===== config.mk =====
export PLATFORM = ihp-sg13g2
export DESIGN_NAME = reorder_buffer
export DESIGN_NICKNAME = d
export VERILOG_FILES = /design/src/rtl/reorder_buffer.sv
export SDC_FILE = /design/constraint.sdc
export NUM_CORES = 1
export LEC_CHECK = 0
export ABC_AREA = 1
export BUFFER_PORTS_ARGS = -buffer_cell sg13g2_buf_2
export CAP_MARGIN = 20
export CORE_ASPECT_RATIO = 1.25
export CORE_MARGIN = 25
export CORE_UTILIZATION = 34
export CTS_CLUSTER_DIAMETER = 100
export DETAILED_ROUTE_END_ITERATION = 16
export PLACE_DENSITY = 0.62
export SLEW_MARGIN = 20
export SYNTH_ARGS = -nofsm -noshare
export SYNTH_HDL_FRONTEND = slang
export SYNTH_SLANG_ARGS = --single-unit

===== constraint.sdc =====
create_clock -name clk -period 1.1 [get_ports clk]
set_input_delay 0 -clock clk [delete_from_list [all_inputs] [get_ports clk]]
set_output_delay 0 -clock clk [all_outputs]
set_load 0.05 [all_outputs]

===== src/rtl/reorder_buffer.sv =====
// ---------------------------------------------------------------------------
// reorder_buffer
//
// Circular in-order retirement buffer. Instructions allocate an entry at the
// tail when issued, receive their result from the common data bus (CDB), and
// retire from the head in program order once their result is present.
//
// Ports
//   clk              sole clock, rising edge
//   reset            asynchronous active-high reset (control state only)
//   flush            synchronous misprediction flush, beats every other action
//   issue            allocate one entry (ignored while issue_ready=0)
//   issue_arch_num   destination register of the issuing instruction
//   issue_ready      buffer not full
//   issue_tag        tag the next issue receives (tail pointer)
//   cdb_valid        result broadcast valid
//   cdb_tag          tag of the broadcast result
//   cdb_data         broadcast result value
//   read_tag[2]      operand lookup tags
//   read_done[2]     looked-up entry holds a result (with CDB bypass)
//   read_data[2]     looked-up result value (with CDB bypass)
//   commit           head entry retires this cycle
//   commit_arch_num  destination register of the retiring entry
//   commit_tag       tag of the retiring entry (head pointer)
//   commit_data      result of the retiring entry
// ---------------------------------------------------------------------------
module reorder_buffer #(
    parameter int ROB_WIDTH = 3,
    parameter int REG_WIDTH = 5
) (
    input  logic                 clk,
    input  logic                 reset,
    input  logic                 flush,
    input  logic                 issue,
    input  logic [REG_WIDTH-1:0] issue_arch_num,
    output logic                 issue_ready,
    output logic [ROB_WIDTH-1:0] issue_tag,
    input  logic                 cdb_valid,
    input  logic [ROB_WIDTH-1:0] cdb_tag,
    input  logic [31:0]          cdb_data,
    input  logic [ROB_WIDTH-1:0] read_tag  [2],
    output logic                 read_done [2],
    output logic [31:0]          read_data [2],
    output logic                 commit,
    output logic [REG_WIDTH-1:0] commit_arch_num,
    output logic [ROB_WIDTH-1:0] commit_tag,
    output logic [31:0]          commit_data
);

    localparam int DATA_W = 32;
    localparam int DEPTH  = 2 ** ROB_WIDTH;

    localparam logic [ROB_WIDTH:0]   DEPTH_CNT = (ROB_WIDTH + 1)'(DEPTH);
    localparam logic [ROB_WIDTH:0]   CNT_ONE   = (ROB_WIDTH + 1)'(1);
    localparam logic [ROB_WIDTH:0]   CNT_ZERO  = '0;
    localparam logic [ROB_WIDTH-1:0] PTR_ONE   = ROB_WIDTH'(1);

    // Control state
    logic [ROB_WIDTH-1:0] head;
    logic [ROB_WIDTH-1:0] tail;
    logic [ROB_WIDTH:0]   count;
    logic [DEPTH-1:0]     busy;
    logic [DEPTH-1:0]     done;

    // Payload state (never reset; qualified by busy/done)
    logic [REG_WIDTH-1:0] arch_num [DEPTH];
    logic [DATA_W-1:0]    data     [DEPTH];

    logic issue_acc;
    logic cdb_hit;

    // Fullness is judged on the registered count only, so a slot freed by a
    // retire this cycle is not reusable until the next cycle.
    assign issue_ready = (count < DEPTH_CNT);
    assign issue_tag   = tail;
    assign issue_acc   = issue && issue_ready;

    // A broadcast is only meaningful for an allocated entry; stale tags drop.
    assign cdb_hit     = cdb_valid && busy[cdb_tag];

    // Retire uses registered done only, which gives the one-cycle
    // write-to-retire latency after a CDB write to the head entry.
    assign commit          = (count != CNT_ZERO) && done[head] && !flush;
    assign commit_tag      = head;
    assign commit_arch_num = arch_num[head];
    assign commit_data     = data[head];

    always_comb begin
        for (int i = 0; i < 2; i++) begin
            read_done[i] = done[read_tag[i]];
            read_data[i] = data[read_tag[i]];
            if (cdb_hit && (cdb_tag == read_tag[i])) begin
                read_done[i] = 1'b1;
                read_data[i] = cdb_data;
            end
        end
    end

    // Control registers: pointers, occupancy and per-entry status
    always_ff @(posedge clk or posedge reset) begin
        if (reset) begin
            head  <= '0;
            tail  <= '0;
            count <= '0;
            busy  <= '0;
            done  <= '0;
        end else if (flush) begin
            head  <= '0;
            tail  <= '0;
            count <= '0;
            busy  <= '0;
            done  <= '0;
        end else begin
            if (issue_acc) begin
                busy[tail] <= 1'b1;
                done[tail] <= 1'b0;
                tail       <= tail + PTR_ONE;
            end
            if (cdb_hit) begin
                done[cdb_tag] <= 1'b1;
            end
            // Retire clears last so it wins over a redundant CDB to the head.
            if (commit) begin
                busy[head] <= 1'b0;
                done[head] <= 1'b0;
                head       <= head + PTR_ONE;
            end
            case ({issue_acc, commit})
                2'b10:   count <= count + CNT_ONE;
                2'b01:   count <= count - CNT_ONE;
                default: count <= count;
            endcase
        end
    end

    // Payload registers: written without reset, harmless under flush
    always_ff @(posedge clk) begin
        if (issue_acc) begin
            arch_num[tail] <= issue_arch_num;
        end
        if (cdb_hit) begin
            data[cdb_tag] <= cdb_data;
        end
    end

endmodule


==> metrics.md <==
| Metric | Value |
|---|---|
| Status | `finished with violations` |
| Largest net degree at the start of global routing | `9` |
| Register area share after synthesis | `roughly 44%` |
| Site Rows | `95` |
| DR iter-0 viols | `between 1500 and 2000` |
| HPWL after DPL | `around 84000 um` |
| CTS tree | `built` |
| Final setup fails | `just under 400` |
| RePlAce Congestion | `0.510` |
| Critical path, cell by cell | `a22oi_1 > nand4_1 > nand2_2 > inv_4 > buf_16 > buf_16 > buf_16 > buf_1 > a221oi_1 > a21oi_2 > buf_8` |
| Drt pass-1 iters | `5` |
| Worst Max-Slew Pin Slew | `316 ps` |
| Hold endpoint | `arch_num[5][1]` |
| Hold Startpoint | `issue_arch_num[1]` |
| Setup slack, reg-to-reg | `-350 ps` |
| DRT antenna net count | `0` |
| Synth Register Bits | `~320` |
| Routed Wire Length | `between 100000 and 150000 um` |
| Die area | `approximately 140000 um2` |
| Slew Limit Headroom | `between 80% and 90%` |
| Worst setup path class | `reg2out` |
| Fin crit share | `141%` |
| Hold depth | `3` |
| TNS Setup | `-84840 ps` |
| Distinct cells, synth | `30` |
| CTS sink cnt | `~320` |
| Crit. End Element | `output port` |
| Total of max-cap violations | `0` |
| Slowest CP cell | `a221oi_1` |
| Tmin final | `roughly 1500 ps` |
| CP Data Required Time | `1100 ps` |
| Core footprint | `roughly 100000 um2` |
| Clock buffer depth | `3` |
| Most frequent cells in the layout | `500 x o21ai_1, 417 x nand2_1, 317 x dfrbpq_1` |
| Remaining global-route overflow | `0` |
| Fmax | `about 0.65 GHz` |
| YS warnings | `1` |
| Endpoints failing hold | `0` |
| Metal3 Wirelength | `between 50000 and 60000 um` |
| Crit-path most repeated cell | `buf_16` |
| Area Growth Syn to Fin | `46.1%` |
| Clock Latency Late Sink | `around 290 ps` |
| First-pass GRT wire length | `~160000 um` |
| Worst setup margin | `-449 ps` |
| Worst Hold Class | `in2reg` |
| Share of cells above drive strength 1 | `a little over a fifth` |
| Worst-path fanout max | `7` |
| GRT Overall Usage | `9.89%` |
| Tap cell count | `0` |
| Post-Place Cells | `about 3300` |
| Metal2 wire length | `51800 um` |
| Critical register-to-register path endpoint | `count[1]` |
| Die H | `just over 400 um` |
| Metal4 WL | `between 7000 and 8000 um` |
| Vias per inst | `between 6 and 7` |
| Die span in x | `~340 um` |
| Pwr dens | `~670 nW/um2` |
| Max-fanout violation count | `0` |
| Failing checks | `setup timing` |
| Clock slew at reported path FFs | `approximately 30 ps` |
| H-tree depth | `3` |
| Port bufs | `161` |
| Max-slew violation count | `0` |
| Ports | `about 160` |
| Reg2Reg Depth | `15` |
| Slowest stage delay, CP | `roughly 200 ps` |
| Mapped Area | `35500 um2` |
| Vias | `about 22000` |
| Synthesized area per cell | `14.2 um2` |
| Initial antenna violation count | `0` |
| Nets | `~3500` |
| Final cell count without fillers | `between 3000 and 4000` |
| Avg WL per Cell | `roughly 32 um` |
| Detailed-route DRC error count | `0` |
| TritonCTS Buffers | `50` |
| Ant diodes | `0` |
| RSZ-0062 raised after global routing | `true` |
| Critical path data arrival time | `around 1600 ps` |
| Vias in the first global route | `approximately 21000` |
| VDD IR-drop max | `around 41 mV` |
| Startpoint Class | `flop` |
| Commonest non-fill, non-tap cell in the layout | `o21ai_1` |
| Critical R2R Launch | `commit_tag[0]` |
| Root Driver | `buf_16` |
| Clk_skew | `11.9 ps` |
| Post-Synthesis Cells | `about 2500` |
| Initial core utilization | `between 30% and 40%` |
| Leak | `around 3.7 uW` |
[routing by layer]
metal | track usage [%] | part of all wire (%) | vias to the layer above
Metal3 | 16.5 | 46 | 1086
Metal5 | 0 | 0.29 | -
Metal4 | 0.273 | 7.0 | 40
Metal1 | - | - | 10600
Metal2 | 23.5 | 47 | 10100
[critical path, delay by kind of cell (launching register included)]
family                 cells  cell delay [ps]
buffers and inverters      6              460
AO/OA/AOI/OAI              3              390
flip-flops                 1              180
AND/OR/NAND/NOR            2              220
[repair_timing]
action | in CTS | in global routing
gates cloned | 0 | 0
hold buffers | 13 | 0
setup endpoints to repair | 392 | 423
gates resized for setup | 346 | 139
setup buffers | 39 | 29
endpoints found under the hold margin | 31 | 0
pin swaps | 75 | 65
[state kept, by name, summed over array words and instances (netlist names)]
signal	cells
arch_num	40
data	256
busy	8
commit_tag	3
issue_tag	3
count	4
done	8
[cell type report]
type	instances	area [um2]
fillers	5918	51600
multi-input cells	1801	16900
flip-flops and latches	322	15800
repair buffers	786	13400
clock buffers	58	2630
tie cells	296	2150
inverters	148	943
[metrics by stage]
step	utilization [%]	area [um2]	total power (uW)	hold WS, ps	setup slack, ps
global placement	42.8	44300	22800	224	-326
finish	50.1	51800	34900	39.8	-449
CTS	48.7	50300	34700	1.38	-491
floorplan	-	38100	21000	196	-224
global route	50.1	51800	35900	6.72	-603
detailed placement	42.8	44300	22900	226	-487
[cells in the mapped netlist]
master      n  area share (%)
inv_8       1           0.051
xnor2_1     3            0.12
nor2_1     27            0.55
buf_2      35            0.90
buf_1     129             2.6
dfrbpq_1  322              44
nor3_1     14            0.36
a21o_1      3            0.11
inv_1     139             2.1
buf_8      17             1.1
nand2_2    14            0.43
inv_2       3           0.061
tiehi       1           0.020
buf_4      53             2.2
nand3_1    14            0.36
o21ai_1   500              13
nor2_2      5            0.15
a21oi_2     2           0.082
nor2b_1     9            0.23
xor2_1      3            0.12
inv_4       5            0.15
nand2b_1   40             1.0
a22oi_1   199             6.1
nand4_1    39             1.2
and2_1     35            0.90
nand2_1   465             9.5
and3_1     64             2.3
a21oi_1   325             8.3
nor3_2      1           0.046
a221oi_1   39             1.6
[cells by family after synthesis]
group / after synthesis / share of synthesized area (%)
buf+inv: 382 / 9.23
flops: 322 / 44.5
xor+xnor: 6 / 0.246
simple gates: 727 / 17.1
other cells: 1 / 0.0205
compound gates: 1068 / 29.0
[how the worst max path moves through the flow]
stage	end	startpoint	slack, ps	depth (start not counted)
global placement	read_data[50]	cdb_tag[2]	-330	12
detailed placement	data[5][24]	cdb_tag[2]	-490	14
CTS	read_data[26]	busy[0]	-490	9
global route	read_data[57]	busy[5]	-600	12
finish	read_data[40]	busy[0]	-450	11
floorplan	count[3]	commit_tag[0]	-220	18
[power by group]
part / internal (uW) / total [uW] / switching (uW)
registers: 17700 / 18600 / 913
clock network: 7660 / 11600 / 3940
logic: 1910 / 4650 / 2730
No activity file was read; power rests on OpenSTA's default activity.
